This run uses the IHP SG13G2 PDK with a modified .lib file. The gates' delay, capacitance and power values were changed, so the results differ from those of the original IHP SG13G2. The other PDK files (.lef, .gds, wire RC) are unchanged.

$ cat config.mk
export PLATFORM = ihp-sg13g2
export DESIGN_NAME = pipe_hazard_ctrl
export DESIGN_NICKNAME = d
export VERILOG_FILES = /design/src/rtl/pipe_hazard_ctrl.sv
export SDC_FILE = /design/constraint.sdc
export NUM_CORES = 1
export LEC_CHECK = 0
export BUFFER_PORTS_ARGS = -buffer_cell sg13g2_buf_2
export CAP_MARGIN = 5
export CORE_UTILIZATION = 51
export CTS_CLUSTER_SIZE = 5
export DETAILED_ROUTE_END_ITERATION = 7
export LIB_FILES = /design/modified/sg13g2_stdcell_typ_1p20V_25C.lib
export PLACE_DENSITY = 0.81
export SLEW_MARGIN = 15
export SYNTH_ARGS = -nofsm -noshare
export SYNTH_HDL_FRONTEND = slang
export SYNTH_SLANG_ARGS = --single-unit
export TNS_END_PERCENT = 30
$ cat constraint.sdc
create_clock -name clk -period 1.8 [get_ports clk]
set_input_delay 0.36 -clock clk [delete_from_list [all_inputs] [get_ports clk]]
set_output_delay 0.36 -clock clk [all_outputs]
set_load 0.01 [all_outputs]
$ cat src/rtl/pipe_hazard_ctrl.sv
// ============================================================================
// Module  : pipe_hazard_ctrl
// Brief   : 5-stage pipeline hazard controller: forwarding, load-use and
//           mul/div interlock, stall-cycle counter.
// Revision: 1.0 - initial release
// ============================================================================
`default_nettype none

module pipe_hazard_ctrl #(
  parameter int MD_LAT = 4,
  parameter int CNT_W  = 16
) (
  input  logic             clk,
  input  logic             clrn,
  input  logic [4:0]       rs,
  input  logic [4:0]       rt,
  input  logic             use_rs,
  input  logic             use_rt,
  input  logic             dmd,
  input  logic             dmdrd,
  input  logic [4:0]       ern,
  input  logic             ewreg,
  input  logic             em2reg,
  input  logic [4:0]       mrn,
  input  logic             mwreg,
  input  logic             mm2reg,
  output logic             wpcir,
  output logic             bubble,
  output logic [1:0]       fwda,
  output logic [1:0]       fwdb,
  output logic             md_start,
  output logic             md_busy,
  output logic             md_done,
  output logic [CNT_W-1:0] stall_cnt
);

  typedef enum logic [0:0] {
    S_IDLE = 1'b0,
    S_BUSY = 1'b1
  } state_t;

  localparam logic [3:0] C_MD_LOAD = 4'(MD_LAT - 1);

  state_t           r_state;
  state_t           w_state_nxt;
  logic [3:0]       r_cnt;
  logic [3:0]       w_cnt_nxt;
  logic             r_md_done;
  logic             w_md_done_nxt;
  logic [CNT_W-1:0] r_stall_cnt;
  logic             w_lu;
  logic             w_mh;
  logic             w_stall;

  // EX-stage loads have no data yet, so only MEM can supply a load result.
  function automatic logic [1:0] fwd_sel(
    input logic [4:0] src,
    input logic [4:0] e_rn,
    input logic       e_wreg,
    input logic       e_m2reg,
    input logic [4:0] m_rn,
    input logic       m_wreg,
    input logic       m_m2reg
  );
    if (e_wreg && (e_rn != 5'd0) && (e_rn == src) && !e_m2reg)
      return 2'b01;
    else if (m_wreg && (m_rn != 5'd0) && (m_rn == src))
      return m_m2reg ? 2'b11 : 2'b10;
    else
      return 2'b00;
  endfunction

  assign fwda = fwd_sel(rs, ern, ewreg, em2reg, mrn, mwreg, mm2reg);
  assign fwdb = fwd_sel(rt, ern, ewreg, em2reg, mrn, mwreg, mm2reg);

  assign w_lu = ewreg & em2reg & (ern != 5'd0) &
                ((use_rs & (ern == rs)) | (use_rt & (ern == rt)));
  assign md_busy   = (r_state == S_BUSY);
  assign w_mh      = md_busy & (dmd | dmdrd);
  assign w_stall   = w_lu | w_mh;
  assign wpcir     = ~w_stall;
  assign bubble    = w_stall;
  assign md_start  = dmd & ~w_stall & ~md_busy;
  assign md_done   = r_md_done;
  assign stall_cnt = r_stall_cnt;

  always_comb begin
    w_state_nxt   = r_state;
    w_cnt_nxt     = r_cnt;
    w_md_done_nxt = 1'b0;
    case (r_state)
      S_IDLE: begin
        if (md_start) begin
          w_state_nxt = S_BUSY;
          w_cnt_nxt   = C_MD_LOAD;
        end
      end
      S_BUSY: begin
        if (r_cnt == 4'd0) begin
          w_state_nxt   = S_IDLE;
          w_md_done_nxt = 1'b1;
        end else begin
          w_cnt_nxt = r_cnt - 4'd1;
        end
      end
      default: w_state_nxt = S_IDLE;
    endcase
  end

  always_ff @(posedge clk or posedge clrn) begin
    if (clrn) begin
      r_state   <= S_IDLE;
      r_cnt     <= 4'd0;
      r_md_done <= 1'b0;
    end else begin
      r_state   <= w_state_nxt;
      r_cnt     <= w_cnt_nxt;
      r_md_done <= w_md_done_nxt;
    end
  end

  always_ff @(posedge clk or posedge clrn) begin
    if (clrn)
      r_stall_cnt <= '0;
    else if (w_stall && (r_stall_cnt != {CNT_W{1'b1}}))
      r_stall_cnt <= r_stall_cnt + 1'b1;
  end

endmodule

`default_nettype wire

$ cat ihp-sg13g2_excerpts/config.mk
# From ihp-sg13g2/config.mk (excerpt)
# The design's config.mk overrides what is set with ?=.
export DONT_USE_CELLS += \
sg13g2_lgcp_1 \
sg13g2_sighold \
sg13g2_slgcp_1 \
sg13g2_dfrbp_2
export IO_PLACER_V ?= Metal2
export IO_PLACER_H ?= Metal3
export MIN_ROUTING_LAYER    ?= Metal2
export MAX_ROUTING_LAYER    ?= Metal5
$ cat ihp-sg13g2_excerpts/tech.lef
# From ihp-sg13g2/lef/sg13g2_tech.lef (excerpt)
LAYER Metal2
  TYPE ROUTING ;
  DIRECTION VERTICAL ;
  PITCH 0.48 ;
  WIDTH 0.20 ;
END Metal2
LAYER Metal3
  TYPE ROUTING ;
  DIRECTION HORIZONTAL ;
  PITCH 0.42 ;
  WIDTH 0.20 ;
END Metal3
LAYER Metal4
  TYPE ROUTING ;
  DIRECTION VERTICAL ;
  PITCH 0.48 ;
  WIDTH 0.20 ;
END Metal4
LAYER Metal5
  TYPE ROUTING ;
  DIRECTION HORIZONTAL ;
  PITCH 0.42 ;
  WIDTH 0.20 ;
END Metal5
# From ihp-sg13g2/lef/sg13g2_stdcell.lef (excerpt)
SITE CoreSite
  CLASS CORE ;
  SIZE 0.48 BY 3.78 ;
END CoreSite
$ cat ihp-sg13g2_excerpts/setRC.tcl
# From ihp-sg13g2/setRC.tcl (excerpt)
# kohm/um and pF/um, for estimates until the routed wires are extracted.
set_layer_rc -layer Metal2 -resistance 2.53519E-03 -capacitance 1.69121E-04
set_layer_rc -layer Metal3 -resistance 1.54329E-03 -capacitance 1.82832E-04
set_layer_rc -layer Metal4 -resistance 6.31424E-04 -capacitance 1.66454E-04
set_layer_rc -layer Metal5 -resistance 6.84051E-04 -capacitance 8.57431E-05
set_wire_rc -signal -resistance 2.07259E-03 -capacitance 1.73072E-04
set_wire_rc -clock -resistance 2.48603E-03 -capacitance 1.44812E-04
$ cat ihp-sg13g2_excerpts/modified/cells.lib
/* modified .lib (not the original values) */
/* Excerpt of the modified library that the flow read. It holds, for a selection of cell families,
   the type with the most instances after synthesis of the first run. Some cells of the worst setup
   path after synthesis of the first run are included. Delay tables are given for some arcs of that
   path, cut to the rows and columns near its slews and loads. Where several tables fit an arc's
   edges, the slowest sets its delay; tables that set no delay on this path are left out. Further
   tables are examples, with their first few index points only. Everything else is left out. */
/* /design/modified/sg13g2_stdcell_typ_1p20V_25C.lib (modified) */
library (sg13g2_stdcell_typ_1p20V_25C) {
  delay_model : table_lookup;
  capacitive_load_unit (1,pf);
  leakage_power_unit : "1pW";
  time_unit : "1ns";
  voltage_unit : "1V";
  input_threshold_pct_fall : 50;
  input_threshold_pct_rise : 50;
  nom_voltage : 1.2;
  output_threshold_pct_fall : 50;
  output_threshold_pct_rise : 50;
  slew_lower_threshold_pct_fall : 20;
  slew_lower_threshold_pct_rise : 20;
  slew_upper_threshold_pct_fall : 80;
  slew_upper_threshold_pct_rise : 80;
  power_lut_template (POWER_7x7ds1) {
    variable_1 : input_transition_time;
    variable_2 : total_output_net_capacitance;
  }
  lu_table_template (TIMING_DELAY_7x7ds1) {
    variable_1 : input_net_transition;
    variable_2 : total_output_net_capacitance;
  }
  power_lut_template (passive_POWER_7x1ds1) {
    variable_1 : input_transition_time;
  }
  cell (sg13g2_a21oi_1) {
    area : 9.072;
    cell_leakage_power : 227.809;
    pin (Y) {
      direction : "output";
      function : "!((A1*A2)+B1)";
    }
    pin (A1) {
      direction : "input";
      capacitance : 0.00253169;
    }
    pin (A2) {
      direction : "input";
      capacitance : 0.00256157;
    }
    pin (B1) {
      direction : "input";
      capacitance : 0.00241776;
    }
  }
  cell (sg13g2_a22oi_1) {
    area : 10.8486;
    pin (Y) {
      direction : "output";
      function : "!((A1*A2)+(B1*B2))";
      timing () {
        related_pin : "A1";
        timing_sense : negative_unate;
        timing_type : combinational;
        when : "(A2 * B1)";
        cell_fall (TIMING_DELAY_7x7ds1) {
          index_1 ("0.0966, 0.174");
          index_2 ("0.001, 0.0234, 0.039");
          values ( \
            "0.060869, 0.145367, 0.197045", \
            "0.0771734, 0.175295, 0.229574" \
          );
        }
      }
    }
    pin (A1) {
      direction : "input";
      capacitance : 0.00260703;
    }
    pin (A2) {
      direction : "input";
      capacitance : 0.00260038;
    }
    pin (B1) {
      direction : "input";
      capacitance : 0.00255181;
    }
    pin (B2) {
      direction : "input";
      capacitance : 0.00253293;
    }
  }
  cell (sg13g2_and4_1) {
    area : 14.5152;
    cell_leakage_power : 250.65;
    pin (X) {
      direction : "output";
      function : "(A*B*C*D)";
      timing () {
        related_pin : "A";
        timing_sense : positive_unate;
        timing_type : combinational;
        cell_rise (TIMING_DELAY_7x7ds1) {
          index_1 ("0.0186, 0.0966");
          index_2 ("0.001, 0.0234, 0.039");
          values ( \
            "0.0898886, 0.155354, 0.191352", \
            "0.113649, 0.179656, 0.215591" \
          );
        }
      }
    }
    pin (A) {
      direction : "input";
      capacitance : 0.00220389;
    }
    pin (B) {
      direction : "input";
      capacitance : 0.00232108;
    }
    pin (C) {
      direction : "input";
      capacitance : 0.00231681;
    }
    pin (D) {
      direction : "input";
      capacitance : 0.00232421;
    }
  }
  cell (sg13g2_buf_8) {
    area : 23.5872;
    cell_leakage_power : 1219.13;
    pin (X) {
      direction : "output";
      function : "A";
      timing () {
        related_pin : "A";
        timing_sense : positive_unate;
        timing_type : combinational;
        cell_rise (TIMING_DELAY_7x7ds1) {
          index_1 ("0.0966, 0.174, 0.3294");
          index_2 ("0.001, 0.1872");
          values ( \
            "0.109604, 0.196203", \
            "0.138383, 0.22728", \
            "0.179997, 0.274116" \
          );
        }
      }
    }
    pin (A) {
      direction : "input";
      capacitance : 0.00822315;
    }
  }
  cell (sg13g2_dfrbpq_1) {
    area : 48.9888;
    cell_leakage_power : 924.034;
    pin (Q) {
      direction : "output";
      function : "IQ";
      timing () {
        related_pin : "CLK";
        timing_sense : non_unate;
        timing_type : rising_edge;
        cell_rise (TIMING_DELAY_7x7ds1) {
          index_1 ("0.0186, 0.0966, 0.174");
          index_2 ("0.001, 0.0234");
          values ( \
            "0.153186, 0.217125", \
            "0.190005, 0.254508", \
            "0.215161, 0.279545" \
          );
        }
      }
    }
    pin (CLK) {
      direction : "input";
      capacitance : 0.00326822;
      internal_power () {
        rise_power (passive_POWER_7x1ds1) {
          index_1 ("0.0186, 0.0966, 0.174");
          values ( \
            "0.013919, 0.0134322, 0.0134655" \
          );
        }
      }
    }
    pin (D) {
      direction : "input";
      capacitance : 0.00167515;
    }
    pin (RESET_B) {
      direction : "input";
      capacitance : 0.00600226;
    }
    ff (IQ,IQN) {
      clear : "RESET_B'";
      clocked_on : "CLK";
      next_state : "D";
    }
  }
  cell (sg13g2_inv_1) {
    area : 5.4432;
    cell_leakage_power : 101.435;
    pin (Y) {
      direction : "output";
      function : "!(A)";
      timing () {
        related_pin : "A";
        timing_sense : negative_unate;
        timing_type : combinational;
        cell_fall (TIMING_DELAY_7x7ds1) {
          index_1 ("0.0966, 0.174");
          index_2 ("0.001, 0.0234");
          values ( \
            "0.0511926, 0.152027", \
            "0.0650248, 0.195945" \
          );
        }
      }
    }
    pin (A) {
      direction : "input";
      capacitance : 0.00240866;
    }
  }
  cell (sg13g2_mux2_1) {
    area : 18.144;
    cell_leakage_power : 273.436;
    pin (X) {
      direction : "output";
      function : "(!S*A0)+(S*A1)";
      timing () {
        related_pin : "A0";
        timing_sense : positive_unate;
        timing_type : combinational;
        cell_rise (TIMING_DELAY_7x7ds1) {
          index_1 ("0.0186, 0.0966");
          index_2 ("0.001, 0.0234, 0.039");
          values ( \
            "0.0894269, 0.169364, 0.21961", \
            "0.129626, 0.209939, 0.260294" \
          );
        }
      }
    }
    pin (A0) {
      direction : "input";
      capacitance : 0.00305861;
    }
    pin (A1) {
      direction : "input";
      capacitance : 0.00317307;
    }
    pin (S) {
      direction : "input";
      capacitance : 0.00555534;
    }
  }
  cell (sg13g2_nand4_1) {
    area : 10.8864;
    cell_leakage_power : 102.56;
    pin (Y) {
      direction : "output";
      function : "!(A*B*C*D)";
      timing () {
        related_pin : "A";
        timing_sense : negative_unate;
        timing_type : combinational;
        cell_rise (TIMING_DELAY_7x7ds1) {
          index_1 ("0.0186, 0.0966, 0.174");
          index_2 ("0.001, 0.0234, 0.039");
          values ( \
            "0.0294348, 0.0980126, 0.144708", \
            "0.0567273, 0.144718, 0.192823", \
            "0.0702773, 0.181963, 0.235434" \
          );
        }
      }
      internal_power () {
        related_pin : "D";
        rise_power (POWER_7x7ds1) {
          index_1 ("0.0186, 0.0966");
          index_2 ("0.001, 0.0234, 0.039");
          values ( \
            "0.00342827, 0.0033732, 0.00336928", \
            "0.00313127, 0.003251, 0.00317609" \
          );
        }
      }
    }
    pin (A) {
      direction : "input";
      capacitance : 0.00353137;
    }
    pin (B) {
      direction : "input";
      capacitance : 0.00370272;
    }
    pin (C) {
      direction : "input";
      capacitance : 0.00372576;
    }
    pin (D) {
      direction : "input";
      capacitance : 0.00368919;
    }
  }
  cell (sg13g2_nor2_1) {
    area : 7.2576;
    cell_leakage_power : 80.4358;
    pin (Y) {
      direction : "output";
      function : "!(A+B)";
    }
    pin (A) {
      direction : "input";
      capacitance : 0.00246295;
    }
    pin (B) {
      direction : "input";
      capacitance : 0.00236444;
    }
  }
  cell (sg13g2_nor3_1) {
    area : 9.072;
    pin (Y) {
      direction : "output";
      function : "!(A+B+C)";
      timing () {
        related_pin : "A";
        timing_sense : negative_unate;
        timing_type : combinational;
        cell_rise (TIMING_DELAY_7x7ds1) {
          index_1 ("0.0186, 0.0966");
          index_2 ("0.001, 0.0234, 0.039");
          values ( \
            "0.0652516, 0.234262, 0.350321", \
            "0.086989, 0.257536, 0.373959" \
          );
        }
      }
    }
    pin (A) {
      direction : "input";
      capacitance : 0.00243889;
    }
    pin (B) {
      direction : "input";
      capacitance : 0.00244803;
    }
    pin (C) {
      direction : "input";
      capacitance : 0.002348;
    }
  }
  cell (sg13g2_o21ai_1) {
    area : 9.072;
    cell_leakage_power : 120.308;
    pin (Y) {
      direction : "output";
      function : "!((A1+A2)*B1)";
      timing () {
        related_pin : "A1";
        timing_sense : negative_unate;
        timing_type : combinational;
        cell_rise (TIMING_DELAY_7x7ds1) {
          index_1 ("0.0186, 0.0966");
          index_2 ("0.001, 0.0234");
          values ( \
            "0.0648363, 0.216918", \
            "0.0924879, 0.248351" \
          );
        }
      }
    }
    pin (A1) {
      direction : "input";
      capacitance : 0.00397843;
    }
    pin (A2) {
      direction : "input";
      capacitance : 0.00394191;
    }
    pin (B1) {
      direction : "input";
      capacitance : 0.00378736;
    }
  }
  cell (sg13g2_or4_1) {
    area : 14.5152;
    cell_leakage_power : 215.95;
    pin (X) {
      direction : "output";
      function : "(A+B+C+D)";
      timing () {
        related_pin : "A";
        timing_sense : positive_unate;
        timing_type : combinational;
        cell_rise (TIMING_DELAY_7x7ds1) {
          index_1 ("0.0186, 0.0966, 0.174");
          index_2 ("0.001, 0.0234");
          values ( \
            "0.0857885, 0.174233", \
            "0.1405, 0.22875", \
            "0.178307, 0.268125" \
          );
        }
      }
    }
    pin (A) {
      direction : "input";
      capacitance : 0.00219967;
    }
    pin (B) {
      direction : "input";
      capacitance : 0.00212258;
    }
    pin (C) {
      direction : "input";
      capacitance : 0.00209473;
    }
    pin (D) {
      direction : "input";
      capacitance : 0.00202495;
    }
  }
  cell (sg13g2_xor2_1) {
    area : 14.5152;
    cell_leakage_power : 312.341;
    pin (X) {
      direction : "output";
      function : "(A^B)";
      timing () {
        related_pin : "A";
        timing_sense : positive_unate;
        timing_type : combinational;
        when : "!B";
        cell_fall (TIMING_DELAY_7x7ds1) {
          index_1 ("0.0186, 0.0966, 0.174");
          index_2 ("0.001, 0.0234");
          values ( \
            "0.0727552, 0.123828", \
            "0.0967631, 0.148677", \
            "0.112899, 0.166251" \
          );
        }
      }
      internal_power () {
        related_pin : "B";
        rise_power (POWER_7x7ds1) {
          index_1 ("0.0186, 0.0966");
          index_2 ("0.001, 0.0234, 0.039");
          values ( \
            "0.0111323, 0.0104764, 0.0101373", \
            "0.0100406, 0.00995363, 0.00973452" \
          );
        }
      }
    }
    pin (A) {
      direction : "input";
      capacitance : 0.00545801;
    }
    pin (B) {
      direction : "input";
      capacitance : 0.00487883;
    }
  }
}
The following results are with the modified .lib, not the original.
After elaboration in Yosys (flattened, before gate mapping)

Index checks and enable logic that the tools add are counted.

Word-level logic and storage cells: 53
Output and inout bits: 25
Register bits: 22

Reductions and logical operators: 14
Equal/unequal tests: 7
Bitwise logic cells: 13
$add $sub $neg: 2
Muxes and demuxes: 13

Operators by type and width:

| kind                                                                | number |
|---|---|
| 5-bit == test                                                       | 4 |
| 16-bit by 1-bit adder with 16-bit output (second input constant)    | 1 |
| 16-bit inequality test (second input constant)                      | 1 |
| 5-bit nonzero test                                                  | 2 |
| 1-bit logical AND                                                   | 9 |
| 1-bit AND                                                           | 8 |
| 2-bit two-way mux                                                   | 4 |
| 4-bit two-way mux                                                   | 2 |
| 4-bit one-hot mux with 2 select lines                               | 1 |
| 1-bit two-way mux                                                   | 5 |
| 4-bit zero test                                                     | 1 |
| 2-bit inequality test (second input constant)                       | 2 |
| 4-bit by 1-bit subtractor with 4-bit output (second input constant) | 1 |
| 1-bit bitwise OR                                                    | 3 |
| 1-bit NOT                                                           | 2 |
| 1-bit one-hot mux with 2 select lines                               | 1 |
| 2-bit AND reduction                                                 | 1 |
| 1-bit zero test                                                     | 1 |

Depth between registers and ports, before layout

Gate-level depths: netlist of the first run.

Word-level depth: 10
Depth in mapped cells: 8
Depth with buffers taken out: 6

Worst setup path before layout of the first run

OpenSTA, ideal clock, no wires.

Path kind: input port to output port
Start point: input port ern[2]
End point: output port wpcir
Path buffers: 2
Required time: 1440 ps
Arrival time: 1153 ps
Setup slack: 287 ps
Cell stages on the path: 7
Cells stage by stage: xor2_1 > nor3_1 > a22oi_1 > o21ai_1 > buf_8 > buf_2 > inv_1

Cells in the longest elaborated chain, start to end: 6

Ends and longest elaborated chain:

| what                 | RTL line | source |
|---|---|---|
| from (decl)          | 21       | `input logic [4:0] ern,` |
| 5-bit == test        | 77       | `((use_rs & (ern == rs)) \| (use_rt & (ern == rt)));` |
| 1-bit AND            | 77       |  |
| 1-bit bitwise OR     | 77       |  |
| 1-bit AND (*)        | 76       | `assign w_lu = ewreg & em2reg & (ern != 5'd0) &` |
| 1-bit bitwise OR (*) | 80       | `assign w_stall = w_lu \| w_mh;` |
| net bubble           | 28       | `output logic bubble,` |
| 1-bit NOT (*)        | 81       | `assign wpcir = ~w_stall;` |
| to (decl)            | 27       | `output logic wpcir,` |

The timed path passes the listed nets; every way through them passes the cells marked *.

Worst setup path in the final report of the first run

Start point: input port ern[2]
End point: output port bubble

Cells in the longest elaborated chain, start to end: 5

Ends and longest elaborated chain:

| what                 | RTL line |
|---|---|
| 5-bit == test        | 77 |
| 1-bit AND            | 77 |
| 1-bit bitwise OR     | 77 |
| 1-bit AND (*)        | 76 |
| 1-bit bitwise OR (*) | 80 |
| to (decl)            | 28 |

Every way passes the cells marked *; elsewhere a longest branch is shown, timed or not.

Use of the excerpt's cells after synthesis of the first run

Instances and area:

| cell                          | number | area of all instances (µm²) |
|---|---|---|
| dfrbpq_1                      | 22     | 1077.8 |
| xor2_1                        | 16     | 232.2 |
| nand4_1                       | 12     | 130.6 |
| o21ai_1                       | 12     | 108.9 |
| inv_1                         | 12     | 65.3 |
| nor2_1                        | 9      | 65.3 |
| nor3_1                        | 7      | 63.5 |
| a21oi_1                       | 5      | 45.4 |
| and4_1                        | 4      | 58.1 |
| buf_8                         | 2      | 47.2 |
| a22oi_1                       | 2      | 21.7 |
| mux2_1                        | 1      | 18.1 |
| or4_1                         | 1      | 14.5 |
| types not in the excerpt (14) | 51     | 544.3 |
| all cells                     | 156    | 2492.9 |

Cell delays on the worst setup path before layout of the first run

OpenSTA, ideal clock, no wires.

Path kind: input port to output port
Arrival at the input port: 0.3600 ns

Arc by arc:

| cell    | pins  | edge in and out | slew at the input (ns) | fanout | load capacitance (pF) | cell delay (ns) |
|---|---|---|---|---|---|---|
| xor2_1  | A->X  | fall->fall      | 0.0000                 | 1      | 0.0025                | 0.0704 |
| nor3_1  | A->Y  | fall->rise      | 0.0281                 | 2      | 0.0062                | 0.1071 |
| a22oi_1 | A1->Y | rise->fall      | 0.0993                 | 3      | 0.0116                | 0.1017 |
| o21ai_1 | A1->Y | fall->rise      | 0.0812                 | 1      | 0.0084                | 0.1380 |
| buf_8   | A->X  | rise->rise      | 0.1264                 | 9      | 0.0318                | 0.1352 |
| buf_2   | A->X  | rise->rise      | 0.0398                 | 10     | 0.0392                | 0.1462 |
| inv_1   | A->Y  | rise->fall      | 0.1048                 | 1      | 0.0100                | 0.0944 |

Arrival time: 1.1530 ns
Required time: 1.4400 ns
Setup slack: 0.2870 ns

The following results are with the modified .lib, not the original.
==> results of run 1 <==
==> logic make-up (layout without fill, tap and decap cells) <==
| kind of cell | Yosys count | in the layout | synth area share [%] |
|---|---|---|---|
| muxes | 1 | 1 | 0.728 |
| AOI/OAI and AO/OA | 20 | 20 | 7.57 |
| xor gates and xnor gates | 29 | 29 | 16.9 |
| and+or+nand+nor | 67 | 67 | 26.1 |
| DFF | 22 | 22 | 43.2 |
| buffers and inverters | 17 | 80 | 5.53 |
==> registers in the layout (all words and copies together) (netlist names) <==
signal / flops
md_busy: 1
md_done: 1
r_cnt: 4
stall_cnt: 16
==> worst reg2reg max path, stage delays in order, from the launching register on <==
cell and delay, ps:
dfrbpq_1 240, and4_1 190, nand4_1 240, or2_2 290, buf_1 170, nand4_1 100
xnor2_1 80
==> final cells by class <==
| cell class | instances | area (sq um) |
|---|---|---|
| multi-input combinational | 117 | 1280 |
| clock buffer | 7 | 102 |
| inverter | 12 | 65.3 |
| timing repair buffer | 61 | 544 |
| sequential | 22 | 1080 |
| fill | 237 | 1670 |
==> what timing repair did <==
item,in CTS,in global routing
setup buffers,0,0
resized for setup,0,1
setup endpoints to repair,0,1
hold endpoints to repair,0,0
==> how the worst min path moves through the flow <==
stage	slack [ps]	end	cells after the start	start
finish	290	stall_cnt[11]	1	stall_cnt[11]
global route	310	stall_cnt[11]	1	stall_cnt[11]
CTS	290	stall_cnt[11]	1	stall_cnt[11]
detailed placement	270	stall_cnt[11]	1	stall_cnt[11]
global placement	260	stall_cnt[11]	1	stall_cnt[11]
floorplan	270	r_cnt[2]	2	r_cnt[3]
==> Yosys cell counts <==
library cell | number | area (sq um)
a21o_1 | 1 | 12.7
a21oi_1 | 5 | 45.4
a22oi_1 | 2 | 21.7
and2_1 | 4 | 36.3
and3_1 | 2 | 25.4
and4_1 | 4 | 58.1
buf_1 | 1 | 7.26
buf_2 | 2 | 18.1
buf_8 | 2 | 47.2
dfrbpq_1 | 22 | 1080
inv_1 | 12 | 65.3
mux2_1 | 1 | 18.1
nand2_1 | 6 | 43.5
nand2b_1 | 6 | 54.4
nand3_1 | 9 | 81.6
nand3b_1 | 1 | 12.7
nand4_1 | 12 | 131
nor2_1 | 9 | 65.3
nor2_2 | 1 | 10.9
nor2b_1 | 1 | 9.07
nor3_1 | 7 | 63.5
nor4_1 | 3 | 32.7
o21ai_1 | 12 | 109
or2_2 | 1 | 10.9
or4_1 | 1 | 14.5
xnor2_1 | 13 | 189
xor2_1 | 16 | 232
==> through the flow <==
| stage | power [mW] | utilization [%] |
|---|---|---|
| floorplan | 1.48 | - |
| global placement | 1.66 | 62.6 |
| detailed placement | 1.68 | 62.6 |
| CTS | 1.99 | 64.7 |
| global route | 2.06 | 64.8 |
| finish | 1.98 | 64.8 |
==> routing by layer <==
metal / up-vias / wire length (microns) / GRT usage, %
Metal1: 683 / - / -
Metal2: 591 / 2760 / 18.1
Metal3: 42 / 2450 / 11.0
Metal4: 0 / 196 / 0.223
Metal5: - / 0 / 0
==> power by group through the flow <==
stage	Sequential [mW]	Clock, mW	Combinational, mW
3_5_place_dp	1.17	0	0.518
4_1_cts	1.15	0.319	0.520
6_report	1.15	0.314	0.517
2_1_floorplan	1.17	0	0.312
3_3_place_gp	1.16	0	0.502
5_1_grt	1.17	0.337	0.558
==> run metrics, run 1 <==
number of placement rows 18; fraction of the yosys area taken by sequential cells 43.2%; antenna violations before repair 0; result of the run finished clean; length of the first detailed-routing pass in iterations 4; Design Area, Final 3070 sq um; buffers plus inverters on the worst setup path 3; Post-Place Cell Area 2960 sq um; IR Drop Worst-Case VDD 0.00266 V; drt wl/cell about 25 microns; initial detailed-routing violation count 85; total negative slack 0 ps; DRC 0; relative contribution of the clock network to total power 15.8%; pins over their fanout limit 0; Worst EP arrival approximately 1300 ps; clk root buf buf_4; Worst Max-Slew Pin Slew 297 ps; cell-by-cell listing of the critical path buf_2 > xor2_1 > nor3_1 > a22oi_1 > o21ai_1 > buf_2 > buf_2; portion of total power attributed to combinational logic 26.0%; power dissipated by switching net loads 0.437 mW; Final Routed Wirelength around 5.4 mm; global-route wire length before repair 8.55 mm; sequential cell fraction of total power 58.1%; Worst-path clk slew 50 ps; post-synthesis register bit count 22; number of cells in the finished layout apart from fillers between 200 and 250; die extent in x 105 microns; via count of the first global-routing pass between 1000 and 1500; critical path's slowest cell o21ai_1; post-DP HPWL 4.58 mm; most repeated library cell on the critical path buf_2; max-cap violation count 0; worst-path maximum fanout 6; yosys warns 1; mapped cell area 2490 sq um; delay of the slowest cell on the worst path 190 ps; FF-to-FF End stall_cnt[5]; Hold Fails Final Rpt 0; number of placed instances, taps included 212; depth of the worst register-to-register path 6; maximum number of pins on one net before global-route repair 9; switching share of power 22.0%; Hold/Removal Path Class register to register; minimum setup slack after placement roughly 43 ps; commonest cells after routing, fill and taps aside 56 x buf_2, 22 x dfrbpq_1, 16 x xor2_1; power per unit of standard cell area 647 nW/um^2; period utilisation layout 92.2%; Final Net Count 249; CP Depth 7; maximum clock path buffer count 2; fin crit period roughly 1700 ps; setup violation total in the final timing report 0; total of buffers placed on input and output ports 54; Std-Cell Core Area 4740 sq um; required time at the worst-slack endpoint 1440 ps; detailed-route via count 1316; GRT Util Overall between 7 and 8%; path type of the worst setup path input pin to primary output; count of nets left with antenna violations after detail routing 0; Critical path origin ern[2]; diode count 0; unique cell type count in the Yosys netlist 27; fraction of final layout cells sized beyond drive strength 1 29.7%; post-synth net total between 150 and 200; leftover overflow at the end of global routing 0; clk sink count 22; setup repair after global routing missed its margin no; area overhead of the layout relative to synthesis 23.0%; kind of cell adding the most delay to the critical path buffers and inverters; overall die area 11000 sq um; Worst setup EP type primary output; achievable frequency 603 MHz; tapcells inserted 0; reg2reg start stall_cnt[0]; routability congestion estimate roughly 0.6; post-layout worst setup margin roughly 140 ps; effective utilization at floorplan ~53%; hold-fix buffer count after cts 0; final hold slack between 200 and 300 ps; synthesized area per cell 16.0 sq um; TritonCTS buffer count 5; internal power of the cells 1.55 mW; post-route clock skew 4.07 ps; I/O Pins 55; CTS tree done; worst-case register-to-register setup slack 360 ps; pins over their slew limit 0; leakage power summed over all cells 144 nW; H-tree levels 2; per-cell via count in the routed design 6.01; end point of the critical path bubble; Die H 105 microns; cell count after synthesis 156; worst-case headroom to the max-slew limit 88.2%; clock latency on the worst-skew pair 230 ps; commonest non-fill, non-tap cell in the layout buf_2; startpoint kind of the worst setup timing path input pin
Note: power is estimated with default switching activity, not from simulation.
==> run 2, diff against run 1 <==
--- a/config.mk
+++ b/config.mk
@@ -6,7 +6,6 @@
 export NUM_CORES = 1
 export LEC_CHECK = 0
 export BUFFER_PORTS_ARGS = -buffer_cell sg13g2_buf_2
-export CAP_MARGIN = 5
 export CORE_UTILIZATION = 51
 export CTS_CLUSTER_SIZE = 5
 export DETAILED_ROUTE_END_ITERATION = 7
==> constraint.sdc (replaced) <==
create_clock -name clk -period 1.8 [get_ports clk]
set_input_delay 0.36 -clock clk [delete_from_list [all_inputs] [get_ports clk]]
set_output_delay 0.36 -clock clk [all_outputs]
set_load 0.02 [all_outputs]
The following results are with the modified .lib, not the original.
==> run metrics, run 2 (synthesis results as in run 1) <==
Sequential Area 1080 sq um; Worst Max-Slew Pin Slew 304 ps; post-DP HPWL 4.54 mm; DRC 0; drt wl/cell 24.5 microns; Final Routed Wirelength 5.39 mm; per-cell via count in the routed design just under 6; clock latency on the worst-skew pair 230 ps; post-cts repair resize count 0; routed length on Metal3 2.45 mm; fin crit period between 1500 and 2000 ps; Critical path origin ern[1]; fraction of final layout cells sized beyond drive strength 1 28.6%; length of the first detailed-routing pass in iterations 4; Hold Fails Final Rpt 0; setup violation total in the final timing report 0; commonest non-fill, non-tap cell in the layout buf_2; Final Net Count 250; setup repair after global routing missed its margin no; Metal4 wirelength from detailed routing 114 microns; reg2reg start stall_cnt[0]; IR Drop Worst-Case VDD 0.00287 V; Largest register FFs 16; depth of the worst register-to-register path 6; worst-path maximum fanout 5; via count of the first global-routing pass 1296; routability congestion estimate between 0.5 and 0.6; clk root buf buf_4; power per unit of standard cell area 664 nW/um^2; path type of the worst setup path input pin to primary output; fillcell total 244; FF-to-FF End stall_cnt[14]; Worst setup EP type primary output; startpoint kind of the worst setup timing path input pin; maximum number of pins on one net before global-route repair 9; diode count 0; worst-case headroom to the max-slew limit 87.9%; clk sink count 22; hold-fix buffer count after cts 0; leakage power summed over all cells 143 nW; final hold slack 277 ps; Hold/Removal Path Class register to register; end point of the critical path wpcir; number of placement rows 18; count of nets left with antenna violations after detail routing 0; H-tree levels 2; result of the run finished clean; post-route clock skew 6.67 ps; area overhead of the layout relative to synthesis 23.1%; commonest cells after routing, fill and taps aside 54 x buf_2, 22 x dfrbpq_1, 16 x xor2_1; die extent in x 105 microns; overall die area 11000 sq um; pins over their fanout limit 0; max-cap violation count 0; effective utilization at floorplan 52.6%; pins over their slew limit 0; Worst EP arrival 1280 ps; TritonCTS buffer count 5; initial detailed-routing violation count 57; period utilisation layout 90.9%; global route hottest layer Metal2; global-route wire length before repair 8.48 mm; Metal3 usage in global routing 10.7%; I/O Pins 55; maximum clock path buffer count 2; number of buffers inserted to repair setup after CTS 0; achievable frequency 611 MHz; leftover overflow at the end of global routing 0; detailed-route via count 1303; required time at the worst-slack endpoint 1440 ps; Metal4 layer usage reported by global route 0%; tapcells inserted 0; global routing Metal2 resource utilization 18.6%; worst-case register-to-register setup slack roughly 300 ps; Worst-path clk slew 50 ps; total of buffers placed on input and output ports 54; Std-Cell Core Area around 4700 sq um; area occupied by multi-input gates 1280 sq um; detailed-routing wirelength on Metal2 2.82 mm; antenna violations before repair 0; Die H about 100 microns; GRT Util Overall 7.08%; total negative slack 0 ps; CTS tree done
[run 2: changes by cell type in the layout (fill, tap and decap cells not counted)]
cell,previous run,this run
buf_1,5,8
buf_2,56,54
[run 2: through the flow]
stage                     std cells  instance area [sq um]  power [mW]  setup slack, ps  utilization (%)
final                           220                   3070        2.04              163             64.8
after global routing            220                   3070        2.12             87.1             64.8
after CTS                       220                   3070        2.05              189             64.8
after detailed placement        213                   2970        1.74              147             62.7
after global placement          213                   2970        1.71              210             62.7
after floorplan                 156                   2490        1.53              211                -
[run 2: worst min path at each step]
stage / start / end / depth (start not counted)
final: stall_cnt[11] / stall_cnt[11] / 1
after global routing: stall_cnt[11] / stall_cnt[11] / 1
after CTS: stall_cnt[11] / stall_cnt[11] / 1
after detailed placement: stall_cnt[11] / stall_cnt[11] / 1
after global placement: stall_cnt[11] / stall_cnt[11] / 1
after floorplan: r_cnt[3] / r_cnt[2] / 2
[run 2: cell type report]
type | instances | share of cell area (%)
clock buffers | 7 | 3.31
multi-input cells | 117 | 41.6
repair buffers | 62 | 17.8
inverters | 12 | 2.13
flip-flops and latches | 22 | 35.1
[run 2: report_power, final]
part	switching, mW	internal (mW)
logic	0.289	0.278
registers	0.0866	1.07
clock network	0.116	0.200
[run 2: worst max-delay path, cell delays in order]
cell	delay (ps)
buf_2	90
nor4_1	50
nand2b_1	70
nand3_1	200
o21ai_1	280
inv_1	100
buf_2	140
[run 2: layer usage]
metal	up-vias	share of wire [%]
Metal4	0	2.1
Metal1	684	-
Metal3	26	45
Metal5	-	0
Metal2	593	52
==> run 3, diff against run 2 <==
--- a/config.mk
+++ b/config.mk
@@ -5,12 +5,12 @@
 export SDC_FILE = /design/constraint.sdc
 export NUM_CORES = 1
 export LEC_CHECK = 0
-export BUFFER_PORTS_ARGS = -buffer_cell sg13g2_buf_2
-export CORE_UTILIZATION = 51
+export CORE_UTILIZATION = 55
 export CTS_CLUSTER_SIZE = 5
 export DETAILED_ROUTE_END_ITERATION = 7
+export DONT_BUFFER_PORTS = 1
 export LIB_FILES = /design/modified/sg13g2_stdcell_typ_1p20V_25C.lib
-export PLACE_DENSITY = 0.81
+export PLACE_DENSITY = 0.73
 export SLEW_MARGIN = 15
 export SYNTH_ARGS = -nofsm -noshare
 export SYNTH_HDL_FRONTEND = slang
The following results are with the modified .lib, not the original.
==> run metrics, run 3 (synthesis results as in run 1) <==
Largest register FFs 16; maximum clock path buffer count 2; setup violation total in the final timing report 0; die extent in x 102 microns; commonest non-fill, non-tap cell in the layout dfrbpq_1; tapcells inserted 0; Die H slightly above 100 microns; Worst-path clk slew about 90 ps; H-tree levels 2; routability congestion estimate 0.493; total of buffers placed on input and output ports 0; clk sink count 22; global-route wire length before repair 7.44 mm; worst-path maximum fanout 6; diode count 0; pins over their fanout limit 0; result of the run finished clean; Final Net Count 199; I/O Pins 55; drt wl/cell 28.0 microns; overall die area 10500 sq um; fin crit period 1560 ps; setup repair after global routing missed its margin no; via count of the first global-routing pass between 1000 and 1500; fillcell total around 240; worst-case headroom to the max-slew limit 87.1%; DRC 0; number of placement rows 17; GRT Util Overall between 6 and 7%; delay of the slowest cell on the worst path 260 ps; post-cts repair resize count 0; IR Drop Worst-Case VDD 0.00338 V; power per unit of standard cell area ~700 nW/um^2; critical path's slowest cell o21ai_1; length of the first detailed-routing pass in iterations 4; cell-by-cell listing of the critical path xor2_1 > nor3_1 > a22oi_1 > o21ai_1 > inv_1; minimum setup slack after placement 142 ps; post-layout worst setup margin 239 ps; initial detailed-routing violation count 67; area overhead of the layout relative to synthesis 4.00%; Hold/Removal Path Class input pin to register; maximum number of pins on one net before global-route repair 9; count of nets left with antenna violations after detail routing 0; effective utilization at floorplan 58.1%; final hold slack between 200 and 300 ps; Worst setup EP type primary output; number of cells in the finished layout apart from fillers ~170; Final Routed Wirelength 4.73 mm; Worst EP arrival 1200 ps; detailed-route via count 1109; number of buffers inserted to repair setup after CTS 0; antenna violations before repair 0; Hold Fails Final Rpt 0; post-DP HPWL about 4.0 mm; pins over their slew limit 0; Std-Cell Core Area 4290 sq um; clock latency on the worst-skew pair 240 ps; per-cell via count in the routed design 6.56; leakage power summed over all cells 128 nW; fraction of final layout cells sized beyond drive strength 1 under 10%; commonest cells after routing, fill and taps aside 22 x dfrbpq_1, 16 x xor2_1, 13 x xnor2_1; path type of the worst setup path input pin to primary output; leftover overflow at the end of global routing 0; max-cap violation count 0; total negative slack 0 ps; TritonCTS buffer count 5; CTS tree done; required time at the worst-slack endpoint 1440 ps; hold-fix buffer count after cts 0; Worst Max-Slew Pin Slew roughly 320 ps; post-route clock skew 4.80 ps; clk root buf buf_2; number of placed instances, taps included about 160; achievable frequency 641 MHz; period utilisation layout 86.7%; Util after Layout about three fifths; startpoint kind of the worst setup timing path input pin
-- run 3: worst paths after layout --
kind | start | end | slack (ps) | cells after the start
max | ern[2] | wpcir | 240 | 5
min | dmd | r_cnt[0] | 270 | 2
max reg2reg | stall_cnt[2] | stall_cnt[14] | 280 | 6
min reg2reg | r_cnt[0] | r_cnt[0] | 320 | 2
max in group asynchronous | clrn | stall_cnt[2] | 900 | 2
min in group asynchronous | clrn | stall_cnt[15] | 500 | 1
-- run 3: per-layer routing --
layer	global-route usage [%]	wire length, microns	vias to the layer above
Metal3	9.42	1900	19
Metal4	0	67	0
Metal2	17.7	2770	509
Metal5	0	0	-
Metal1	-	-	581
-- run 3: report_power, final --
part	internal [mW]	switching, mW	total [mW]
Combinational	0.197	0.215	0.412
Clock	0.134	0.119	0.253
Sequential	1.06	0.122	1.18
-- run 3: critical path, delay by kind of cell --
family	cells	cell delay (ps)
buffers and inverters	1	240
and+or+nand+nor	1	140
AOI/OAI and AO/OA	2	390
xor gates and xnor gates	1	70
-- run 3: per-stage QoR --
step                      total power, mW  area (sq um)
after floorplan                      1.53          2490
after global placement               1.61          2520
after detailed placement             1.62          2520
after CTS                            1.86          2590
after global routing                 1.93          2590
final                                1.85          2590
-- run 3: layout make-up --
class                      instances  area, sq um  share of cell area, %
clock buffer                       7         74.4                   2.87
inverter                          12         65.3                   2.52
multi-input combinational        117         1280                   49.3
sequential                        22         1080                   41.6
timing repair buffer              11         98.0                   3.78
